The PDK used here is ASAP7 with modified .lib files: the timing, capacitance and power values were changed, while the .lef, .gds and wire RC files are unchanged. All results below are for the modified .lib, and differ from what the original PDK gives.

--- src/rtl/sync_fifo_prog_pkg.sv ---
// Shared types and helpers for the programmable synchronous FIFO.
package sync_fifo_prog_pkg;

    // Read-port behaviour selected at elaboration time
    typedef enum logic {
        FIFO_STD  = 1'b0,   // registered read, one cycle of latency
        FIFO_FWFT = 1'b1    // head word presented combinationally
    } fifo_mode_e;

    // Sticky error flags, kept together so they update in one place
    typedef struct packed {
        logic ovf;
        logic udf;
    } fifo_err_t;

    // Advance a circular pointer, wrapping from depth-1 back to zero
    function automatic int unsigned ptr_inc(input int unsigned ptr, input int unsigned depth);
        return (ptr >= depth - 1) ? 0 : ptr + 1;
    endfunction

endpackage

--- src/rtl/sync_fifo_prog_if.sv ---
// Producer/consumer-facing bundle of the programmable FIFO.
// master = the block driving requests and thresholds, slave = the FIFO itself.
interface sync_fifo_prog_if
    import sync_fifo_prog_pkg::*;
#(
    parameter int DATA_W = 8,
    parameter int DEPTH  = 16
);
    localparam int AW = $clog2(DEPTH);

    // Requests and configuration
    logic              i_wren;
    logic [DATA_W-1:0] i_wrdata;
    logic              i_rden;
    logic [AW:0]       i_alm_full_th;
    logic [AW:0]       i_alm_empty_th;
    logic              i_clr_err;

    // Data and status
    logic [DATA_W-1:0] o_rddata;
    logic              o_rd_valid;
    logic [AW:0]       o_count;
    logic              o_empty;
    logic              o_full;
    logic              o_alm_empty;
    logic              o_alm_full;
    logic              o_overflow;
    logic              o_underflow;

    modport master (
        output i_wren, i_wrdata, i_rden, i_alm_full_th, i_alm_empty_th, i_clr_err,
        input  o_rddata, o_rd_valid, o_count, o_empty, o_full,
               o_alm_empty, o_alm_full, o_overflow, o_underflow
    );

    modport slave (
        input  i_wren, i_wrdata, i_rden, i_alm_full_th, i_alm_empty_th, i_clr_err,
        output o_rddata, o_rd_valid, o_count, o_empty, o_full,
               o_alm_empty, o_alm_full, o_overflow, o_underflow
    );

endinterface

--- src/rtl/sync_fifo_prog_mem.sv ---
// Storage for the FIFO: simple dual-port array, synchronous write,
// asynchronous read so the top can either register or forward the head word.
module sync_fifo_prog_mem
    import sync_fifo_prog_pkg::*;
#(
    parameter int DATA_W = 8,
    parameter int DEPTH  = 16
) (
    input  logic                     clk,
    input  logic                     i_wr_en,
    input  logic [$clog2(DEPTH)-1:0] i_wr_addr,
    input  logic [DATA_W-1:0]        i_wr_data,
    input  logic [$clog2(DEPTH)-1:0] i_rd_addr,
    output logic [DATA_W-1:0]        o_rd_data
);

    // Contents are deliberately not reset; occupancy is tracked by the pointers
    logic [DATA_W-1:0] r_mem [DEPTH];

    // Store an accepted write word
    always_ff @(posedge clk) begin
        if (i_wr_en) begin
            r_mem[i_wr_addr] <= i_wr_data;
        end
    end

    assign o_rd_data = r_mem[i_rd_addr];

endmodule

--- src/rtl/sync_fifo_prog.sv ---
// Programmable single-clock FIFO: pointer/occupancy control, threshold flags,
// sticky error flags and a standard or first-word-fall-through read stage.
module sync_fifo_prog
    import sync_fifo_prog_pkg::*;
#(
    parameter int DATA_W = 8,
    parameter int DEPTH  = 16,
    parameter int FWFT   = 0
) (
    input  logic             clk,
    input  logic             rstn,
    sync_fifo_prog_if.slave  fifo_if
);

    localparam int          AW        = $clog2(DEPTH);
    localparam fifo_mode_e  MODE      = (FWFT != 0) ? FIFO_FWFT : FIFO_STD;
    localparam logic [AW:0] DEPTH_CNT = (AW + 1)'(DEPTH);

    // Registered state
    logic [AW-1:0]     r_wr_ptr;
    logic [AW-1:0]     r_rd_ptr;
    logic [AW:0]       r_count;
    fifo_err_t         r_err;

    // Combinational helpers
    logic              w_empty;
    logic              w_full;
    logic              w_rd_acc;
    logic              w_wr_acc;
    logic [AW-1:0]     w_wr_ptr_next;
    logic [AW-1:0]     w_rd_ptr_next;
    logic [AW:0]       w_count_next;
    fifo_err_t         w_err_next;
    logic [DATA_W-1:0] w_mem_rdata;

    // Status derives from the registered count, so flags move one cycle after an op
    assign w_empty = (r_count == '0);
    assign w_full  = (r_count == DEPTH_CNT);

    // A read is honoured only when data exists; a write into a full FIFO is
    // honoured only if a read frees a slot in the same cycle. No empty bypass.
    assign w_rd_acc = fifo_if.i_rden & ~w_empty;
    assign w_wr_acc = fifo_if.i_wren & (~w_full | w_rd_acc);

    sync_fifo_prog_mem #(
        .DATA_W (DATA_W),
        .DEPTH  (DEPTH)
    ) u_mem (
        .clk       (clk),
        .i_wr_en   (w_wr_acc),
        .i_wr_addr (r_wr_ptr),
        .i_wr_data (fifo_if.i_wrdata),
        .i_rd_addr (r_rd_ptr),
        .o_rd_data (w_mem_rdata)
    );

    // Next pointer, occupancy and error values
    always_comb begin
        w_wr_ptr_next = r_wr_ptr;
        w_rd_ptr_next = r_rd_ptr;
        w_count_next  = r_count;
        w_err_next    = r_err;

        if (w_wr_acc) begin
            w_wr_ptr_next = AW'(ptr_inc(32'(r_wr_ptr), DEPTH));
        end
        if (w_rd_acc) begin
            w_rd_ptr_next = AW'(ptr_inc(32'(r_rd_ptr), DEPTH));
        end

        if (w_wr_acc && !w_rd_acc) begin
            w_count_next = r_count + 1'b1;
        end else if (w_rd_acc && !w_wr_acc) begin
            w_count_next = r_count - 1'b1;
        end

        // Clearing drops old errors, but an error in the same cycle still latches
        if (fifo_if.i_clr_err) begin
            w_err_next = '0;
        end
        if (fifo_if.i_wren && !w_wr_acc) begin
            w_err_next.ovf = 1'b1;
        end
        if (fifo_if.i_rden && !w_rd_acc) begin
            w_err_next.udf = 1'b1;
        end
    end

    // Control state register with synchronous active-low reset
    always_ff @(posedge clk) begin
        if (!rstn) begin
            r_wr_ptr <= '0;
            r_rd_ptr <= '0;
            r_count  <= '0;
            r_err    <= '0;
        end else begin
            r_wr_ptr <= w_wr_ptr_next;
            r_rd_ptr <= w_rd_ptr_next;
            r_count  <= w_count_next;
            r_err    <= w_err_next;
        end
    end

    // Status outputs; thresholds are compared unsigned with no clamping
    assign fifo_if.o_count     = r_count;
    assign fifo_if.o_empty     = w_empty;
    assign fifo_if.o_full      = w_full;
    assign fifo_if.o_alm_empty = (r_count <= fifo_if.i_alm_empty_th);
    assign fifo_if.o_alm_full  = (r_count >= fifo_if.i_alm_full_th);
    assign fifo_if.o_overflow  = r_err.ovf;
    assign fifo_if.o_underflow = r_err.udf;

    generate
        if (MODE == FIFO_FWFT) begin : g_fwft
            // Head word is always presented; a read pops what is shown
            assign fifo_if.o_rddata   = w_mem_rdata;
            assign fifo_if.o_rd_valid = ~w_empty;
        end else begin : g_std
            logic [DATA_W-1:0] r_rddata;
            logic              r_rd_valid;

            // Capture the popped word; hold it until the next accepted read
            always_ff @(posedge clk) begin
                if (!rstn) begin
                    r_rddata   <= '0;
                    r_rd_valid <= 1'b0;
                end else begin
                    r_rd_valid <= w_rd_acc;
                    if (w_rd_acc) begin
                        r_rddata <= w_mem_rdata;
                    end
                end
            end

            assign fifo_if.o_rddata   = r_rddata;
            assign fifo_if.o_rd_valid = r_rd_valid;
        end
    endgenerate

endmodule

--- src/flat_wrapper.sv ---
// flat-port wrapper written by rule: the top's interface ports become plain ports
module sync_fifo_prog_flat import sync_fifo_prog_pkg::*;
#(
    parameter int DATA_W = 8,
    parameter int DEPTH  = 16,
    parameter int FWFT   = 0
)
  (clk, rstn, fifo_if_i_wren, fifo_if_i_wrdata, fifo_if_i_rden, fifo_if_i_alm_full_th, fifo_if_i_alm_empty_th, fifo_if_i_clr_err, fifo_if_o_rddata, fifo_if_o_rd_valid, fifo_if_o_count, fifo_if_o_empty, fifo_if_o_full, fifo_if_o_alm_empty, fifo_if_o_alm_full, fifo_if_o_overflow, fifo_if_o_underflow);
  sync_fifo_prog_if #(.DATA_W(DATA_W), .DEPTH(DEPTH)) fifo_if_i ();
  input  logic clk;
  input  logic rstn;
  input wire logic [$bits(fifo_if_i.i_wren)-1:0] fifo_if_i_wren;
  input wire logic [$bits(fifo_if_i.i_wrdata)-1:0] fifo_if_i_wrdata;
  input wire logic [$bits(fifo_if_i.i_rden)-1:0] fifo_if_i_rden;
  input wire logic [$bits(fifo_if_i.i_alm_full_th)-1:0] fifo_if_i_alm_full_th;
  input wire logic [$bits(fifo_if_i.i_alm_empty_th)-1:0] fifo_if_i_alm_empty_th;
  input wire logic [$bits(fifo_if_i.i_clr_err)-1:0] fifo_if_i_clr_err;
  output wire logic [$bits(fifo_if_i.o_rddata)-1:0] fifo_if_o_rddata;
  output wire logic [$bits(fifo_if_i.o_rd_valid)-1:0] fifo_if_o_rd_valid;
  output wire logic [$bits(fifo_if_i.o_count)-1:0] fifo_if_o_count;
  output wire logic [$bits(fifo_if_i.o_empty)-1:0] fifo_if_o_empty;
  output wire logic [$bits(fifo_if_i.o_full)-1:0] fifo_if_o_full;
  output wire logic [$bits(fifo_if_i.o_alm_empty)-1:0] fifo_if_o_alm_empty;
  output wire logic [$bits(fifo_if_i.o_alm_full)-1:0] fifo_if_o_alm_full;
  output wire logic [$bits(fifo_if_i.o_overflow)-1:0] fifo_if_o_overflow;
  output wire logic [$bits(fifo_if_i.o_underflow)-1:0] fifo_if_o_underflow;
  assign fifo_if_i.i_wren = fifo_if_i_wren;
  assign fifo_if_i.i_wrdata = fifo_if_i_wrdata;
  assign fifo_if_i.i_rden = fifo_if_i_rden;
  assign fifo_if_i.i_alm_full_th = fifo_if_i_alm_full_th;
  assign fifo_if_i.i_alm_empty_th = fifo_if_i_alm_empty_th;
  assign fifo_if_i.i_clr_err = fifo_if_i_clr_err;
  assign fifo_if_o_rddata = fifo_if_i.o_rddata;
  assign fifo_if_o_rd_valid = fifo_if_i.o_rd_valid;
  assign fifo_if_o_count = fifo_if_i.o_count;
  assign fifo_if_o_empty = fifo_if_i.o_empty;
  assign fifo_if_o_full = fifo_if_i.o_full;
  assign fifo_if_o_alm_empty = fifo_if_i.o_alm_empty;
  assign fifo_if_o_alm_full = fifo_if_i.o_alm_full;
  assign fifo_if_o_overflow = fifo_if_i.o_overflow;
  assign fifo_if_o_underflow = fifo_if_i.o_underflow;
  sync_fifo_prog #(.DATA_W(DATA_W), .DEPTH(DEPTH), .FWFT(FWFT)) u_core (.clk(clk), .rstn(rstn), .fifo_if(fifo_if_i));
endmodule
--- config.mk ---
export PLATFORM = asap7
export DESIGN_NAME = sync_fifo_prog_flat
export DESIGN_NICKNAME = d
export VERILOG_FILES = /design/src/rtl/sync_fifo_prog_pkg.sv /design/src/rtl/sync_fifo_prog_if.sv /design/src/rtl/sync_fifo_prog_mem.sv /design/src/rtl/sync_fifo_prog.sv /design/src/flat_wrapper.sv
export SDC_FILE = /design/constraint.sdc
export NUM_CORES = 1
export LEC_CHECK = 0
export BUFFER_PORTS_ARGS = -buffer_cell BUFx3_ASAP7_75t_R
export CAP_MARGIN = 10
export CORE_ASPECT_RATIO = 1.4
export CORE_MARGIN = 1
export CORE_UTILIZATION = 53
export CORNER = TC
export CTS_CLUSTER_SIZE = 20
export DETAILED_ROUTE_END_ITERATION = 12
export GPL_TIMING_DRIVEN = 0
export PLACE_DENSITY_LB_ADDON = 0.05
export REMOVE_ABC_BUFFERS = 1
export SYNTH_ARGS = -nofsm -noshare
export SYNTH_HDL_FRONTEND = slang
export SYNTH_HIERARCHICAL = 1
export SYNTH_MINIMUM_KEEP_SIZE = 0
export SYNTH_SLANG_ARGS = --single-unit
export TC_NLDM_LIB_FILES = /design/modified/asap7sc7p5t_AO_RVT_TT_nldm_211120.lib /design/modified/asap7sc7p5t_INVBUF_RVT_TT_nldm_220122.lib /design/modified/asap7sc7p5t_OA_RVT_TT_nldm_211120.lib /design/modified/asap7sc7p5t_SIMPLE_RVT_TT_nldm_211120.lib /design/modified/asap7sc7p5t_SEQ_RVT_TT_nldm_220123.lib
--- constraint.sdc ---
# times in ps, capacitances in fF
create_clock -name clk -period 570 [get_ports clk]
set_input_delay 57 -clock clk [delete_from_list [all_inputs] [get_ports clk]]
set_output_delay 57 -clock clk [all_outputs]
set_load 1 [all_outputs]
--- asap7_excerpts/config.mk ---
# Excerpt of asap7/config.mk
# A value set with ?= is a default, which the design's own settings replace.
export DONT_USE_CELLS          = *x1p*_ASAP7* *xp*_ASAP7*
export DONT_USE_CELLS          += SDF* ICG*
export PLACE_DENSITY ?= 0.60
export MIN_ROUTING_LAYER       ?= M2
export MIN_CLK_ROUTING_LAYER   ?= M4
export MAX_ROUTING_LAYER       ?= M7
--- asap7_excerpts/tech.lef ---
# Excerpt of asap7/lef/asap7_tech_1x_201209.lef
LAYER M1
  TYPE ROUTING ;
  DIRECTION VERTICAL ;
  PITCH 0.036 ;
  WIDTH 0.018 ;
END M1
LAYER M2
  TYPE ROUTING ;
  DIRECTION HORIZONTAL ;
  WIDTH 0.018 ;
  PITCH 0.045 0.036 ;
END M2
LAYER M3
  TYPE ROUTING ;
  DIRECTION VERTICAL ;
  PITCH 0.036 ;
  WIDTH 0.018 ;
END M3
LAYER M4
  TYPE ROUTING ;
  DIRECTION HORIZONTAL ;
  PITCH 0.048 ;
  WIDTH 0.024 ;
END M4
LAYER M5
  TYPE ROUTING ;
  DIRECTION VERTICAL ;
  PITCH 0.048 ;
  WIDTH 0.024 ;
END M5
LAYER M6
  TYPE ROUTING ;
  DIRECTION HORIZONTAL ;
  PITCH 0.064 ;
  WIDTH 0.032 ;
END M6
LAYER M7
  TYPE ROUTING ;
  DIRECTION VERTICAL ;
  PITCH 0.064 ;
  WIDTH 0.032 ;
  TYPE ROUTING ;
  DIRECTION VERTICAL ;
END M7
# Excerpt of asap7/lef/asap7sc7p5t_28_R_1x_220121a.lef
SITE asap7sc7p5t
  CLASS CORE ;
  SIZE 0.054 BY 0.270 ;
END asap7sc7p5t
--- asap7_excerpts/setRC.tcl ---
# Excerpt of asap7/setRC.tcl
# kohm/um and fF/um, for estimates until the routed wires are extracted.
set_layer_rc -layer M2 -resistance 4.62311E-02 -capacitance 1.84542E-01
set_layer_rc -layer M3 -resistance 3.63251E-02 -capacitance 1.53955E-01
set_layer_rc -layer M4 -resistance 2.03083E-02 -capacitance 1.89434E-01
set_layer_rc -layer M5 -resistance 1.93005E-02 -capacitance 1.71593E-01
set_layer_rc -layer M6 -resistance 1.18619E-02 -capacitance 1.76146E-01
set_layer_rc -layer M7 -resistance 1.25311E-02 -capacitance 1.47030E-01
set_wire_rc -signal -resistance 3.23151E-02 -capacitance 1.73323E-01
set_wire_rc -clock -resistance 5.13971E-02 -capacitance 1.44549E-01
--- asap7_excerpts/modified/cells.lib ---
/* modified .lib (not the original values) */
/* An excerpt, not the whole library; the values are the modified ones that the flow read. Cells:
   for some kinds of gate, the type with the most total area after synthesis of run 1. Some cells of
   the worst setup path after layout of run 1 are included. Some of that path's arcs have their
   delay table, with only the index points near the path's slews and loads. Where several tables fit
   an arc's edges, the slowest sets its delay; tables that set no delay on this path are left out.
   The other tables are samples, cut to their first index points. Units and nominal conditions, the
   same in each file, are given once. Other cells, attributes and tables are omitted. */
/* /design/modified/asap7sc7p5t_AO_RVT_TT_nldm_211120.lib (modified) */
library (asap7sc7p5t_AO_RVT_TT_nldm_211120) {
  delay_model : table_lookup;
  capacitive_load_unit (1,ff);
  leakage_power_unit : "1pW";
  time_unit : "1ps";
  voltage_unit : "1V";
  nom_voltage : 0.7;
  lu_table_template (delay_template_7x7_x1) {
    variable_1 : input_net_transition;
    variable_2 : total_output_net_capacitance;
  }
  cell (AO21x1_ASAP7_75t_R) {
    area : 0.08748;
    leakage_power () {
      value : 71.5865;
    }
    pin (Y) {
      direction : output;
      function : "(A1 * A2) + (B)";
      max_capacitance : 46.08;
      timing () {
        related_pin : "A1";
        timing_sense : positive_unate;
        timing_type : combinational;
        cell_rise (delay_template_7x7_x1) {
          index_1 ("5, 10");
          index_2 ("0.72, 1.44, 2.88");
          values ( \
            "21.5405, 25.7683, 33.4508", \
            "22.9718, 27.1976, 34.873" \
          );
        }
      }
    }
    pin (A1) {
      direction : input;
      capacitance : 0.400338;
      rise_capacitance : 0.400338;
      fall_capacitance : 0.394185;
    }
    pin (A2) {
      direction : input;
      capacitance : 0.410414;
      rise_capacitance : 0.410414;
      fall_capacitance : 0.410119;
    }
    pin (B) {
      direction : input;
      capacitance : 0.410931;
      rise_capacitance : 0.406447;
      fall_capacitance : 0.410931;
    }
  }
}
/* /design/modified/asap7sc7p5t_INVBUF_RVT_TT_nldm_220122.lib (modified) */
library (asap7sc7p5t_INVBUF_RVT_TT_nldm_211120) {
  lu_table_template (delay_template_7x7_x1) {
    variable_1 : input_net_transition;
    variable_2 : total_output_net_capacitance;
  }
  cell (BUFx2_ASAP7_75t_R) {
    area : 0.0729;
    leakage_power () {
      value : 120.055;
    }
    pin (Y) {
      direction : output;
      function : "A";
      max_capacitance : 92.16;
      timing () {
        related_pin : "A";
        timing_sense : positive_unate;
        timing_type : combinational;
        cell_rise (delay_template_7x7_x1) {
          index_1 ("5, 10, 20");
          index_2 ("1.44, 2.88, 5.76");
          values ( \
            "18.6816, 22.3392, 28.9302", \
            "20.6426, 24.2234, 30.9352", \
            "24.2064, 27.8114, 34.3733" \
          );
        }
      }
    }
    pin (A) {
      direction : input;
      capacitance : 0.379338;
      rise_capacitance : 0.379338;
      fall_capacitance : 0.379303;
    }
  }
  cell (INVx1_ASAP7_75t_R) {
    area : 0.04374;
    leakage_power () {
      value : 31.7185;
    }
    pin (Y) {
      direction : output;
      function : "!A";
      max_capacitance : 46.08;
    }
    pin (A) {
      direction : input;
      capacitance : 0.464946;
      rise_capacitance : 0.464946;
      fall_capacitance : 0.464735;
    }
  }
  cell (INVx2_ASAP7_75t_R) {
    area : 0.05832;
    pin (Y) {
      direction : output;
      function : "!A";
      max_capacitance : 92.16;
      timing () {
        related_pin : "A";
        timing_sense : negative_unate;
        timing_type : combinational;
        cell_rise (delay_template_7x7_x1) {
          index_1 ("20, 40, 80");
          index_2 ("11.52, 23.04");
          values ( \
            "41.1045, 70.1101", \
            "50.6883, 79.5895", \
            "68.9523, 99.172" \
          );
        }
      }
    }
    pin (A) {
      direction : input;
      capacitance : 0.894607;
      rise_capacitance : 0.894607;
      fall_capacitance : 0.893708;
    }
  }
}
/* /design/modified/asap7sc7p5t_OA_RVT_TT_nldm_211120.lib (modified) */
library (asap7sc7p5t_OA_RVT_TT_nldm_211120) {
  lu_table_template (delay_template_7x7_x1) {
    variable_1 : input_net_transition;
    variable_2 : total_output_net_capacitance;
  }
  power_lut_template (power_template_7x7_x1) {
    variable_1 : input_transition_time;
    variable_2 : total_output_net_capacitance;
  }
  cell (OA211x2_ASAP7_75t_R) {
    area : 0.11664;
    pin (Y) {
      direction : output;
      function : "(A1 * B * C) + (A2 * B * C)";
      max_capacitance : 92.16;
      timing () {
        related_pin : "B";
        timing_sense : positive_unate;
        timing_type : combinational;
        when : "(A1 * A2 * C)";
        cell_fall (delay_template_7x7_x1) {
          index_1 ("5, 10");
          index_2 ("1.44, 2.88");
          values ( \
            "51.5823, 57.4757", \
            "54.148, 60.0908" \
          );
        }
      }
      timing () {
        related_pin : "C";
        timing_sense : positive_unate;
        timing_type : combinational;
        when : "(A1 * A2 * B)";
        cell_fall (delay_template_7x7_x1) {
          index_1 ("80, 160");
          index_2 ("1.44, 2.88");
          values ( \
            "94.2142, 100.292", \
            "127.154, 133.91" \
          );
        }
      }
    }
    pin (A1) {
      direction : input;
      capacitance : 0.331903;
      rise_capacitance : 0.328524;
      fall_capacitance : 0.331903;
    }
    pin (A2) {
      direction : input;
      capacitance : 0.351497;
      rise_capacitance : 0.351323;
      fall_capacitance : 0.351497;
    }
    pin (B) {
      direction : input;
      capacitance : 0.267792;
      rise_capacitance : 0.267792;
      fall_capacitance : 0.263533;
    }
    pin (C) {
      direction : input;
      capacitance : 0.275029;
      rise_capacitance : 0.275029;
      fall_capacitance : 0.269182;
    }
  }
  cell (OA21x2_ASAP7_75t_R) {
    area : 0.10206;
    leakage_power () {
      value : 119.141;
    }
    pin (Y) {
      direction : output;
      function : "(A1 * B) + (A2 * B)";
      max_capacitance : 92.16;
      internal_power () {
        related_pin : "B";
        when : "(!A1 * A2)";
        rise_power (power_template_7x7_x1) {
          index_1 ("5, 10, 20");
          index_2 ("1.44, 2.88");
          values ( \
            "0.185363, 0.19432", \
            "0.181411, 0.190098", \
            "0.176945, 0.180967" \
          );
        }
      }
    }
    pin (A1) {
      direction : input;
      capacitance : 0.377185;
      rise_capacitance : 0.372059;
      fall_capacitance : 0.377185;
    }
    pin (A2) {
      direction : input;
      capacitance : 0.397726;
      rise_capacitance : 0.397068;
      fall_capacitance : 0.397726;
    }
    pin (B) {
      direction : input;
      capacitance : 0.389405;
      rise_capacitance : 0.389405;
      fall_capacitance : 0.384275;
    }
  }
}
/* /design/modified/asap7sc7p5t_SIMPLE_RVT_TT_nldm_211120.lib (modified) */
library (asap7sc7p5t_SIMPLE_RVT_TT_nldm_211120) {
  lu_table_template (delay_template_7x7_x1) {
    variable_1 : input_net_transition;
    variable_2 : total_output_net_capacitance;
  }
  power_lut_template (power_template_7x7_x1) {
    variable_1 : input_transition_time;
    variable_2 : total_output_net_capacitance;
  }
  cell (AND2x4_ASAP7_75t_R) {
    area : 0.1458;
    leakage_power () {
      value : 152.782;
    }
    pin (Y) {
      direction : output;
      function : "(A * B)";
      max_capacitance : 184.32;
      timing () {
        related_pin : "B";
        timing_sense : positive_unate;
        timing_type : combinational;
        cell_fall (delay_template_7x7_x1) {
          index_1 ("10, 20, 40");
          index_2 ("2.88, 5.76, 11.52");
          values ( \
            "19.155, 22.0978, 27.1499", \
            "22.6419, 25.5783, 30.4894", \
            "28.7143, 31.7116, 36.8227" \
          );
        }
      }
    }
    pin (A) {
      direction : input;
      capacitance : 0.746659;
      rise_capacitance : 0.746659;
      fall_capacitance : 0.730102;
    }
    pin (B) {
      direction : input;
      capacitance : 0.720084;
      rise_capacitance : 0.719379;
      fall_capacitance : 0.720084;
    }
  }
  cell (MAJx2_ASAP7_75t_R) {
    area : 0.13122;
    leakage_power () {
      value : 137.649;
    }
    pin (Y) {
      direction : output;
      function : "(A * B) + (A * C) + (B * C)";
      max_capacitance : 92.16;
      timing () {
        related_pin : "A";
        timing_sense : positive_unate;
        timing_type : combinational;
        cell_rise (delay_template_7x7_x1) {
          index_1 ("5, 10");
          index_2 ("1.44, 2.88, 5.76");
          values ( \
            "17.4452, 20.5408, 25.7969", \
            "18.6327, 21.7222, 26.978" \
          );
        }
      }
    }
    pin (A) {
      direction : input;
      capacitance : 0.442237;
      rise_capacitance : 0.441968;
      fall_capacitance : 0.442237;
    }
    pin (B) {
      direction : input;
      capacitance : 0.834505;
      rise_capacitance : 0.82789;
      fall_capacitance : 0.834505;
    }
    pin (C) {
      direction : input;
      capacitance : 0.709667;
      rise_capacitance : 0.709667;
      fall_capacitance : 0.709052;
    }
  }
  cell (NAND2x1_ASAP7_75t_R) {
    area : 0.08748;
    leakage_power () {
      value : 48.3548;
    }
    pin (Y) {
      direction : output;
      function : "(!A) + (!B)";
      max_capacitance : 46.08;
      timing () {
        related_pin : "A";
        timing_sense : negative_unate;
        timing_type : combinational;
        cell_rise (delay_template_7x7_x1) {
          index_1 ("5, 10, 20");
          index_2 ("0.72, 1.44");
          values ( \
            "9.44316, 12.1406", \
            "11.0042, 13.7901", \
            "14.3331, 17.0666" \
          );
        }
      }
      internal_power () {
        related_pin : "B";
        rise_power (power_template_7x7_x1) {
          index_1 ("5, 10");
          index_2 ("0.72, 1.44, 2.88");
          values ( \
            "0.158994, 0.165319, 0.170441", \
            "0.152739, 0.157694, 0.163426" \
          );
        }
      }
    }
    pin (A) {
      direction : input;
      capacitance : 0.980281;
      rise_capacitance : 0.980281;
      fall_capacitance : 0.944431;
    }
    pin (B) {
      direction : input;
      capacitance : 0.980428;
      rise_capacitance : 0.978955;
      fall_capacitance : 0.980428;
    }
  }
  cell (NOR2x1_ASAP7_75t_R) {
    area : 0.08748;
    leakage_power () {
      value : 54.9821;
    }
    pin (Y) {
      direction : output;
      function : "(!A * !B)";
      max_capacitance : 46.08;
      timing () {
        related_pin : "A";
        timing_sense : negative_unate;
        timing_type : combinational;
        cell_rise (delay_template_7x7_x1) {
          index_1 ("5, 10, 20");
          index_2 ("0.72, 1.44");
          values ( \
            "11.6802, 15.211", \
            "13.5724, 17.1312", \
            "16.5768, 20.5368" \
          );
        }
      }
    }
    pin (A) {
      direction : input;
      capacitance : 0.710966;
      rise_capacitance : 0.684258;
      fall_capacitance : 0.710966;
    }
    pin (B) {
      direction : input;
      capacitance : 0.722198;
      rise_capacitance : 0.722198;
      fall_capacitance : 0.720444;
    }
  }
  cell (OR3x1_ASAP7_75t_R) {
    area : 0.08748;
    leakage_power () {
      value : 50.3811;
    }
    pin (Y) {
      direction : output;
      function : "(A) + (B) + (C)";
      max_capacitance : 46.08;
      timing () {
        related_pin : "A";
        timing_sense : positive_unate;
        timing_type : combinational;
        cell_fall (delay_template_7x7_x1) {
          index_1 ("5, 10, 20");
          index_2 ("0.72, 1.44, 2.88");
          values ( \
            "22.3988, 25.5261, 30.6939", \
            "23.3035, 26.4317, 31.583", \
            "25.8006, 28.9213, 34.0663" \
          );
        }
      }
    }
    pin (A) {
      direction : input;
      capacitance : 0.567849;
      rise_capacitance : 0.567849;
      fall_capacitance : 0.565836;
    }
    pin (B) {
      direction : input;
      capacitance : 0.53094;
      rise_capacitance : 0.520073;
      fall_capacitance : 0.53094;
    }
    pin (C) {
      direction : input;
      capacitance : 0.531214;
      rise_capacitance : 0.519334;
      fall_capacitance : 0.531214;
    }
  }
  cell (XNOR2x2_ASAP7_75t_R) {
    area : 0.16038;
    leakage_power () {
      value : 186.864;
    }
    pin (Y) {
      direction : output;
      function : "(A * B) + (!A * !B)";
      max_capacitance : 92.16;
      timing () {
        related_pin : "A";
        timing_sense : positive_unate;
        timing_type : combinational;
        when : "B";
        cell_rise (delay_template_7x7_x1) {
          index_1 ("5, 10");
          index_2 ("1.44, 2.88");
          values ( \
            "21.4503, 25.0704", \
            "22.5813, 26.2009" \
          );
        }
      }
    }
    pin (A) {
      direction : input;
      capacitance : 0.710038;
      rise_capacitance : 0.706927;
      fall_capacitance : 0.710038;
    }
    pin (B) {
      direction : input;
      capacitance : 0.686454;
      rise_capacitance : 0.686454;
      fall_capacitance : 0.610112;
    }
  }
}
/* /design/modified/asap7sc7p5t_SEQ_RVT_TT_nldm_220123.lib (modified) */
library (asap7sc7p5t_SEQ_RVT_TT_nldm_220123) {
  lu_table_template (delay_template_7x7) {
    variable_1 : input_net_transition;
    variable_2 : total_output_net_capacitance;
  }
  power_lut_template (passive_power_template_7x1) {
    variable_1 : input_transition_time;
  }
  cell (DFFHQNx1_ASAP7_75t_R) {
    area : 0.2916;
    leakage_power () {
      value : 174.6;
    }
    pin (QN) {
      direction : output;
      function : "IQN";
      max_capacitance : 46.08;
      timing () {
        related_pin : "CLK";
        timing_sense : non_unate;
        timing_type : rising_edge;
        cell_fall (delay_template_7x7) {
          index_1 ("5, 10, 20");
          index_2 ("0.72, 1.44, 2.88, 5.76");
          values ( \
            "46.3044, 51.6417, 60.1238, 72.7986", \
            "48.078, 53.4138, 61.8968, 74.572", \
            "51.4148, 56.7522, 65.2334, 77.9118" \
          );
        }
      }
    }
    pin (CLK) {
      direction : input;
      capacitance : 0.313326;
      rise_capacitance : 0.313148;
      fall_capacitance : 0.313326;
      internal_power () {
        when : "(!D * !QN)";
        fall_power (passive_power_template_7x1) {
          index_1 ("5, 10");
          values ( \
            "0.579575, 0.576109" \
          );
        }
      }
    }
    pin (D) {
      direction : input;
      capacitance : 0.368823;
      rise_capacitance : 0.368823;
      fall_capacitance : 0.366766;
    }
    ff (IQN,IQNN) {
      clocked_on : "CLK";
      next_state : "!D";
    }
  }
}
# results with the modified .lib
The excerpt's cells in the synthesized netlist of run 1
- cells by type (cell type ; count ; area of all instances (um^2)):
    DFFHQNx1 ; 152 ; 44.323
    NAND2x1 ; 169 ; 14.784
    OA21x2 ; 99 ; 10.104
    BUFx2 ; 135 ; 9.842
    OA211x2 ; 74 ; 8.631
    INVx1 ; 94 ; 4.112
    AO21x1 ; 37 ; 3.237
    NOR2x1 ; 34 ; 2.974
    AND2x4 ; 8 ; 1.166
    MAJx2 ; 8 ; 1.050
    OR3x1 ; 12 ; 1.050
    XNOR2x2 ; 6 ; 0.962
    INVx2 ; 3 ; 0.175
    types not in the excerpt (22) ; 155 ; 17.525
    all cells ; 986 ; 119.935

Worst setup path after layout of run 1, arc by arc
Extracted parasitics: loads include the wires, and delays are computed at the effective capacitance, not at the whole load.
- kind: reg2reg
- clock arrival at the launching flip-flop: 81.1 ps
- arc by arc (cell type ; arc ; transitions ; wire delay to the input (ps) ; input transition (ps) ; fanout ; load (fF) ; cell delay (ps)):
    DFFHQNx1 ; CLK -> QN ; rise -> fall ; 0.0 ; 14.1 ; 3 ; 2.57 ; 61.3
    INVx2 ; A -> Y ; fall -> rise ; 0.3 ; 34.1 ; 35 ; 21.04 ; 68.7
    INVx3 ; A -> Y ; rise -> fall ; 1.2 ; 130.9 ; 32 ; 18.26 ; 72.6
    OA211x2 ; C -> Y ; fall -> fall ; 4.8 ; 99.2 ; 1 ; 1.01 ; 100.2
    OA33x2 ; A2 -> Y ; fall -> fall ; 0.2 ; 23.4 ; 1 ; 2.36 ; 69.8
    AND2x4 ; B -> Y ; fall -> fall ; 0.6 ; 30.3 ; 1 ; 1.38 ; 24.2
    OR3x1 ; A -> Y ; fall -> fall ; 0.3 ; 7.4 ; 1 ; 0.41 ; 21.5
    OA211x2 ; B -> Y ; fall -> fall ; 0.0 ; 9.7 ; 1 ; 0.44 ; 49.9
- arrival time: 556.8 ps
- data required time: 643.4 ps
- path slack: 86.7 ps

# results with the modified .lib
==> flow_summary.yaml, run 1 <==
pwr:
  power.switching_uw: 272
  seq_power_share_pct: 43.2
  ir_drop_mv: 2.18
  p_sw_share_pct: 26.6
  intPower_uw: 752
  power_leakage_uw: 0.0715
  total_power_uw: 1020
  share_clk_of_total_power_pct: 20.5
  p_comb_share_pct: 36.4
  power_density_nw_per_um2: 8990
die:
  pin_count: 43
  initial_utilization_pct: 54.1
  die_h_um: 19.8
  dieWidth_um: 14.7
  dieArea_sq_um: 291
  coreArea_sq_um: 222
  rows: 65
timing:
  drv_slew: 0
  rsz0062_at_grt: "no"
  setup_viol: 0
  worst_pin_slew_ps: 132
  relSlewSlack_pct: 58.7
  fin_hold_ws_ps: 10.6
  hold_viol: 0
  fmaxAchievable_mhz: 2070
  fin_skew_ps: 4.57
  finalCritPeriodShare_pct: 84.8
  finalCriticalPeriod_ps: 483
cells_and_area:
  final_nets: 857
  final_cells: 975
  final_cell_area_sq_um: 114
  utilization_pct: 51.4
  antenna_cells: 0
  drive_gt1_share_pct: 37.3
  syn2layout_area_growth_pct: -5.00
clocking:
  htreeDepth: 4
  cts_hold_buf: 0
  root_buffer: "BUFx4"
  cts-resized-gates: 2
  clock-sinks: 152
  cts_max_path_buffers: 2
  cts_tree: "done"
  clk_latency_ps: 82
  path_clk_slew_ps: 15
  cts_setup_buffers: 0
  cts_buffers: 17
drt:
  dr.pass1.iters: 4
  route.vias.total: 6877
  finalWirelength_mm: 2.04
  detail_route.vias_per_cell: 7.05
  drt_first_iter_violations: 154
  routed_wire_length_per_instance_um: 2.09
  drc: 0
  ant_nets: 0
worst_setup_path:
  crit_family: "compound AO/OA/AOI/OAI gates"
  cp_cell_sequence: "INVx2, INVx3, OA211x2, OA33x2, AND2x4, OR3x1, OA211x2"
  rr_worst_depth: 7
  path_common_cell: "OA211x2"
  crit_buf_inv: 2
  path_class: "flop to flop"
  slowest_delay_ps: 100
  worst_path_max_delay_cell: "OA211x2"
  worst-path-max-fanout: 35
  cp-end-kind: "flop"
  worstSetupStartpointType: "flop"
  arrival_ps: 557
  critical_path_required_ps: 643
  cp.depth: 7
synthesis:
  synth_area_per_cell_sq_um: 0.122
  yosys.cell_types.count: 35
  synth_comb_area_leader: "compound AO/OA/AOI/OAI gates"
  netlist_area_sq_um: 120
  synth_compound_area_share_pct: 21.1
  yosys_register_bits: 152
  synth_seq_area_share_pct: 37.0
  synth-simple-area-share_pct: 20.3
  synth_xor_area_share_pct: 0.802
  synth_cells: 986
  synthAdderAreaFrac_pct: 1.05
  ys_warn_count: 34
global_route:
  grt_use_m3_pct: 17.9
  first_global_vias: 6316
  grt_pass1_wl_mm: 3.17
  m4_usage_pct: 2.72
  busiest_layer: "M2"
  grt_util_m2_pct: 19.8
  grt_max_degree: 43
  globalRouteOverflowTotal: 0
  track_usage_pct: 8.71
job:
  cap_violations: 0
outcome:
  outcome: "complete, no violations"
min_path:
  hold_path_depth: 2
  min_path_type: "primary input to flop"
placed_design:
  place.detailed.hpwl_mm: 1.37
  port_buffers: 42
  dpl_cell_area_sq_um: 109
  dp_cells: 944
  gp_congestion: 0.581
## power groups by stage
stage,combinational (uW),clock (uW),sequential [uW]
floorplan,299,0,446
detailed placement,375,0,451
CTS,373,213,442
finish,372,210,442
global route,390,223,445
global placement,373,0,450
## worst register-to-register path, stage delays in order, from the launching register on
cell	delay, ps
DFFHQNx1	61
INVx2	69
INVx3	74
OA211x2	105
OA33x2	70
AND2x4	25
OR3x1	22
OA211x2	50
## stage by stage
stage / setup TNS (ps) / setup WS (ps)
6_report: 0 / 86.7
4_1_cts: 0 / 87.8
5_1_grt: 0 / 68.0
3_5_place_dp: -212 / -31.0
2_1_floorplan: -1971 / -228
3_3_place_gp: -3403 / -385
## synth_stat cells
cell type,n,area share [%]
AND2x2,13,0.95
AND2x4,8,0.97
AND3x1,8,0.58
AND4x1,2,0.17
AND5x1,2,0.19
AO21x1,37,2.7
AO21x2,1,0.085
AO32x1,3,0.29
AOI211x1,1,0.15
AOI21x1,1,0.097
AOI22x1,1,0.12
BUFx12f,6,1.3
BUFx2,135,8.2
BUFx3,45,3.3
BUFx4f,23,2.2
BUFx6f,8,0.97
DFFHQNx1,152,37
FAx1,1,0.17
INVx1,94,3.4
INVx2,3,0.15
INVx3,2,0.12
INVx5,1,0.085
MAJx2,8,0.88
NAND2x1,169,12
NOR2x1,34,2.5
NOR2x2,1,0.12
OA211x2,74,7.2
OA21x2,99,8.4
OA33x2,16,1.9
OAI21x1,1,0.097
OR2x2,5,0.36
OR3x1,12,0.88
OR4x1,8,0.68
OR5x1,6,0.58
XNOR2x2,6,0.80
## state kept, by name, summed over array words and instances, names as in the netlist
name,count
u_core/u_mem/r_mem,128
u_core/fifo_if.o_rddata,8
u_core/fifo_if.o_count,5
u_core/r_rd_ptr,4
u_core/r_wr_ptr,4
u_core/fifo_if.o_overflow,1
u_core/fifo_if.o_rd_valid,1
u_core/fifo_if.o_underflow,1
## metal layers
metal	vias to the layer above	wire, um
M7	-	0
M6	0	0
M5	0	28
M4	20	160
M3	332	1010
M2	3746	843
M1	2779	-
## cells in the final DEF, fill, tap and decap left out, types with 16 or more instances in the layout
master / netlist / layout
DFFHQNx1: 152 / 152
INVx1: 94 / 92
OA211x2: 74 / 74
AO21x1: 37 / 37
BUFx10: 0 / 16
NAND2x1: 169 / 169
BUFx3: 45 / 42
OA21x2: 99 / 99
NOR2x1: 34 / 34
OA33x2: 16 / 16
## logic make-up after synthesis
logic type,Yosys count
compound gates,234
fa+ha+maj,9
flops,152
simple gates,268
xor+xnor,6
buf+inv,317
## path summary, 6_finish.rpt
path | start | to | slack (ps)
worst min register to register | u_core/r_wr_ptr[2] | u_core/r_wr_ptr[2] | 69
worst min-delay path | rstn | u_core/r_wr_ptr[1] | 11
worst max register to register | u_core/r_rd_ptr[0] | u_core/fifo_if.o_rddata[2] | 87
worst max-delay path | u_core/r_rd_ptr[0] | u_core/fifo_if.o_rddata[2] | 87
## layout make-up
cell class                 instances  area, sq um
clock buffer                      19         3.86
clock inverter                    12        0.860
fill                            1150          108
inverter                         100         4.59
multi-input combinational        517         51.9
sequential                       152         44.3
tap                              130         3.79
timing repair buffer              45         4.64
Power figures use the tool's default switching activity.
==> run 2, diff against run 1 <==
==> constraint.sdc (replaced) <==
# times in ps, capacitances in fF
create_clock -name clk -period 443 [get_ports clk]
set_input_delay 44.3 -clock clk [delete_from_list [all_inputs] [get_ports clk]]
set_output_delay 44.3 -clock clk [all_outputs]
set_load 1 [all_outputs]
# results with the modified .lib
==> run 2 against run 1 <==
- routed wire length up 0.20%
- worst hold slack worse by 2.2 ps
- clock skew down 0.55 ps
- non-clock buffer count up 1
==> flow_summary.yaml, run 2 (synthesis gave the netlist of run 1 again) <==
outcome:
  outcome: "complete, no violations"
timing:
  rsz0062_at_grt: "no"
  hold_viol: 0
  fin_skew_ps: 4.02
  setup_viol: 0
  drv_slew: 0
  fmaxAchievable_mhz: 2320
  relSlewSlack_pct: 61.1
  worst_pin_slew_ps: 124
  final.setup.worst_slack_ps: 11.8
  fin_hold_ws_ps: 8.45
  finalCritPeriodShare_pct: 97.3
  finalCriticalPeriod_ps: 431
min_path:
  hold_start: "fifo_if_i_wrdata[0]"
  min_to: "u_core/u_mem/r_mem[7][0]"
  min_path_type: "primary input to flop"
  hold_path_depth: 2
placed_design:
  place.detailed.hpwl_mm: 1.37
  port_buffers: 42
  pre_cts_slack_ps: -158
  gp_congestion: 0.581
job:
  cap_violations: 0
cells_and_area:
  largest_reg_flops: 128
  final_nets: 858
  drive_gt1_share_pct: 37.4
  antenna_cells: 0
  layout_common_cells: "NAND2x1, DFFHQNx1, OA21x2"
  regMostFlops: "u_core/u_mem/r_mem"
  syn2layout_area_growth_pct: -4.88
  fill_cells: 1148
  final_common_cell: "NAND2x1"
worst_setup_path:
  critical_path_required_ps: 520
  path_class: "flop to flop"
  r2r-end: "u_core/fifo_if.o_rddata[4]"
  arrival_ps: 508
  rrSetupSlack_ps: 12
  cp-end-kind: "flop"
  r2r-start: "u_core/r_rd_ptr[1]"
  worst-path-max-fanout: 35
  rr_worst_depth: 9
  worstSetupStartpointType: "flop"
global_route:
  track_usage_pct: 8.72
  grt_pass1_wl_mm: 3.17
  globalRouteOverflowTotal: 0
  grt_max_degree: 43
  first_global_vias: 6322
drt:
  dr.pass1.iters: 4
  route.vias.total: 6927
  routed_wire_length_per_instance_um: 2.09
  ant_nets: 0
  finalWirelength_mm: 2.04
  detail_route.vias_per_cell: 7.10
  drc: 0
  drt_first_iter_violations: 151
clocking:
  clk_latency_ps: 82
  path_clk_slew_ps: 15
  cts_buffers: 17
  clock-sinks: 152
  cts_tree: "done"
  cts_setup_buffers: 0
  cts_max_path_buffers: 2
  htreeDepth: 4
  root_buffer: "BUFx4"
pwr:
  power_density_nw_per_um2: 11600
  power_leakage_uw: 0.0717
  total_power_uw: 1320
  ir_drop_mv: 2.79
die:
  die_h_um: 19.8
  pin_count: 43
  dieWidth_um: 14.7
  initial_utilization_pct: 54.1
  rows: 65
  dieArea_sq_um: 291
  coreArea_sq_um: 222
[run 2: how the worst max path moves through the flow]
stage | startpoint | end | slack (ps)
after floorplan | u_core/r_rd_ptr[1] | u_core/fifo_if.o_rddata[0] | -355
after global placement | u_core/r_rd_ptr[1] | u_core/fifo_if.o_rddata[4] | -512
after detailed placement | u_core/r_rd_ptr[0] | u_core/fifo_if.o_rddata[4] | -158
after CTS | u_core/r_rd_ptr[0] | u_core/fifo_if.o_rddata[4] | 3
after global routing | u_core/r_rd_ptr[0] | u_core/fifo_if.o_rddata[2] | 3
final | u_core/r_rd_ptr[1] | u_core/fifo_if.o_rddata[4] | 12
[run 2: where the power goes]
group | total [uW] | internal (uW) | leakage (uW) | switching (uW)
sequential | 569 | 521 | 0.0256 | 48.2
combinational | 479 | 295 | 0.0405 | 184
clock | 270 | 151 | 0.00564 | 118
[run 2: area by class of cell]
cell class / count / area, sq um / area share (%)
clock buffers: 19 / 3.86 / 3.39
clock inverters: 12 / 0.860 / 0.754
inverters: 100 / 4.67 / 4.09
multi-input cells: 517 / 51.9 / 45.5
flip-flops and latches: 152 / 44.3 / 38.9
well taps: 130 / 3.79 / 3.32
repair buffers: 46 / 4.71 / 4.13
[run 2: routing by layer]
metal	routed length (um)	global-route usage, %	vias up
M2	845	19.8	3795
M1	-	-	2781
M7	0	0	-
M4	160	2.72	23
M6	0	0	0
M5	29	2.02	0
M3	1010	17.9	328
[run 2: repair_timing]
item	4_1_cts	5_1_grt
hold endpoints to repair	4	0
hold buffers	1	0
resized for setup	4	3
setup endpoints to repair	8	8
[run 2: critical path, stage by stage, from the launching register on]
cell and delay, ps:
DFFHQNx1 61, INVx4 40, BUFx16f 41, BUFx16f 36, NAND2x1 10, OA211x2 54, OA33x2 69, AND2x4 24
OR3x1 21, OA211x2 49
[run 2: per-stage QoR]
step           util, %  setup TNS, ps  area (sq um)  std cells
2_1_floorplan        -          -3241           101        769
3_3_place_gp      48.8          -4673           108        941
3_5_place_dp      49.2          -1228           109        944
4_1_cts           51.4              0           114        976
5_1_grt           51.4              0           114        976
6_report          51.4              0           114        976
==> run 3, diff against run 2 <==
--- a/config.mk
+++ b/config.mk
@@ -14,7 +14,7 @@
 export CTS_CLUSTER_SIZE = 20
 export DETAILED_ROUTE_END_ITERATION = 12
 export GPL_TIMING_DRIVEN = 0
-export PLACE_DENSITY_LB_ADDON = 0.05
+export PLACE_DENSITY = 0.71
 export REMOVE_ABC_BUFFERS = 1
 export SYNTH_ARGS = -nofsm -noshare
 export SYNTH_HDL_FRONTEND = slang
# results with the modified .lib
==> run 3 against run 2 <==
- die area stayed put
- clock power is 16% higher
- utilization up 0.40 points
- cell area up 0.78%
- setup slack worse by 4.4 ps
==> flow_summary.yaml, run 3 (synthesis gave the netlist of run 1 again) <==
drt:
  wl_m4_um: 148
  ant_nets: 0
  drc: 0
  finalWirelength_mm: 1.92
  drt_first_iter_violations: 194
  wl_m3_um: 999
  routed_wire_length_per_instance_um: 1.97
  detail_route.vias_per_cell: 6.92
  route.vias.total: 6753
  drt-m2-wl_um: 740
  dr.pass1.iters: 4
min_path:
  min_to: "u_core/u_mem/r_mem[7][5]"
  hold_path_depth: 2
  min_path_type: "primary input to flop"
  hold_start: "fifo_if_i_wrdata[5]"
timing:
  drv_slew: 0
  worst_pin_slew_ps: 134
  relSlewSlack_pct: 58.3
  rsz0062_at_grt: "no"
  fin_skew_ps: 4.56
  finalCritPeriodShare_pct: 98.3
  hold_viol: 0
  finalCriticalPeriod_ps: 436
  setup_viol: 0
  fmaxAchievable_mhz: 2300
placed_design:
  gp_congestion: 0.537
  port_buffers: 42
  dp_cells: 944
  place.detailed.hpwl_mm: 1.21
cells_and_area:
  final_cells: 976
  final_nets: 858
  final_common_cell: "NAND2x1"
  largest_reg_flops: 128
  drive_gt1_share_pct: 37.4
  regMostFlops: "u_core/u_mem/r_mem"
  fill_cells: 1108
  layout_common_cells: "NAND2x1, DFFHQNx1, OA21x2"
  syn2layout_area_growth_pct: -4.13
  antenna_cells: 0
clocking:
  clock-sinks: 152
  cts_setup_buffers: 0
  cts_max_path_buffers: 2
  root_buffer: "BUFx4"
  cts_tree: "done"
  cts_buffers: 17
  clk_latency_ps: 82
  htreeDepth: 4
  path_clk_slew_ps: 15
pwr:
  power_leakage_uw: 0.0730
  share_clk_of_total_power_pct: 23.2
  ir_drop_mv: 3.04
  p_comb_share_pct: 34.7
  p_sw_share_pct: 25.7
  intPower_uw: 1000
  total_power_uw: 1350
  seq_power_share_pct: 42.0
  power.switching_uw: 347
  power_density_nw_per_um2: 11700
die:
  coreArea_sq_um: 222
  initial_utilization_pct: 54.1
  pin_count: 43
  die_h_um: 19.8
  dieWidth_um: 14.7
  rows: 65
  dieArea_sq_um: 291
worst_setup_path:
  rr_worst_depth: 9
  worst-path-max-fanout: 42
  critical_path_required_ps: 516
  cp-end-kind: "flop"
  path_class: "flop to flop"
  r2r-start: "u_core/r_rd_ptr[1]"
  crit_family: "compound AO/OA/AOI/OAI gates"
  cp_cell_sequence: "INVx5, BUFx16f, BUFx16f, NAND2x1, OA211x2, OA33x2, AND2x4, OR3x1, OA211x2"
  arrival_ps: 508
  crit_buf_inv: 3
  slowest_delay_ps: 70
  worstSetupStartpointType: "flop"
  worst_path_max_delay_cell: "OA33x2"
  r2r-end: "u_core/fifo_if.o_rddata[7]"
  rrSetupSlack_ps: 7
global_route:
  grt_max_degree: 43
  grt_pass1_wl_mm: 2.99
  track_usage_pct: 8.20
  first_global_vias: 5972
  globalRouteOverflowTotal: 0
outcome:
  outcome: "complete, no violations"
job:
  cap_violations: 0
[run 3: area by class of cell]
type | instances | area (sq um) | area share, %
inverters | 100 | 4.67 | 4.06
flip-flops and latches | 152 | 44.3 | 38.5
clock buffers | 22 | 4.83 | 4.20
repair buffers | 46 | 4.71 | 4.10
well taps | 130 | 3.79 | 3.30
clock inverters | 9 | 0.787 | 0.685
multi-input cells | 517 | 51.9 | 45.1
[run 3: per-layer routing]
metal  vias up  track usage (%)  part of all wire (%)
M1        2781                -                     -
M4          29             1.79                   7.7
M3         285             18.1                    52
M7           -                0                     0
M6           0                0                     0
M5           0             2.26                   1.8
M2        3658             17.5                    38
[run 3: through the flow]
step	utilization, %	cell area (sq um)	setup slack, ps	hold WS (ps)	setup TNS [ps]
2_1_floorplan	-	101	-355	44.7	-3241
3_3_place_gp	48.8	108	-498	67.0	-4558
3_5_place_dp	49.2	109	-146	66.4	-1151
4_1_cts	51.8	115	2.11	5.39	0
5_1_grt	51.8	115	0.735	4.14	0
6_report	51.8	115	7.39	6.59	0
[run 3: worst register-to-register path, stage by stage, from the launching register on]
cell and delay [ps]:
DFFHQNx1 63, INVx5 41, BUFx16f 43, BUFx16f 44
NAND2x1 19, OA211x2 52, OA33x2 70, AND2x4 25
OR3x1 21, OA211x2 50
[run 3: how the worst max path moves through the flow]
stage / start / end / slack, ps / cells after the start
after global placement: u_core/r_rd_ptr[1] / u_core/fifo_if.o_rddata[3] / -498 / 6
after CTS: u_core/r_rd_ptr[1] / u_core/fifo_if.o_rddata[7] / 2 / 9
after detailed placement: u_core/r_rd_ptr[0] / u_core/fifo_if.o_rddata[2] / -146 / 7
final: u_core/r_rd_ptr[1] / u_core/fifo_if.o_rddata[7] / 7 / 9
after global routing: u_core/r_rd_ptr[1] / u_core/fifo_if.o_rddata[7] / 0.7 / 9
after floorplan: u_core/r_rd_ptr[1] / u_core/fifo_if.o_rddata[0] / -355 / 6
[run 3: repair_timing]
action / CTS / global route
hold buffers: 1 / 0
gates resized for setup: 4 / 3
endpoints found under the setup margin: 8 / 8
endpoints found under the hold margin: 4 / 0
[run 3: power groups by stage]
stage          Clock, uW  Combinational (uW)  Sequential (uW)
2_1_floorplan          0                 385              574
3_3_place_gp           0                 472              579
3_5_place_dp           0                 472              580
4_1_cts              317                 470              568
5_1_grt              329                 490              572
6_report             314                 469              568
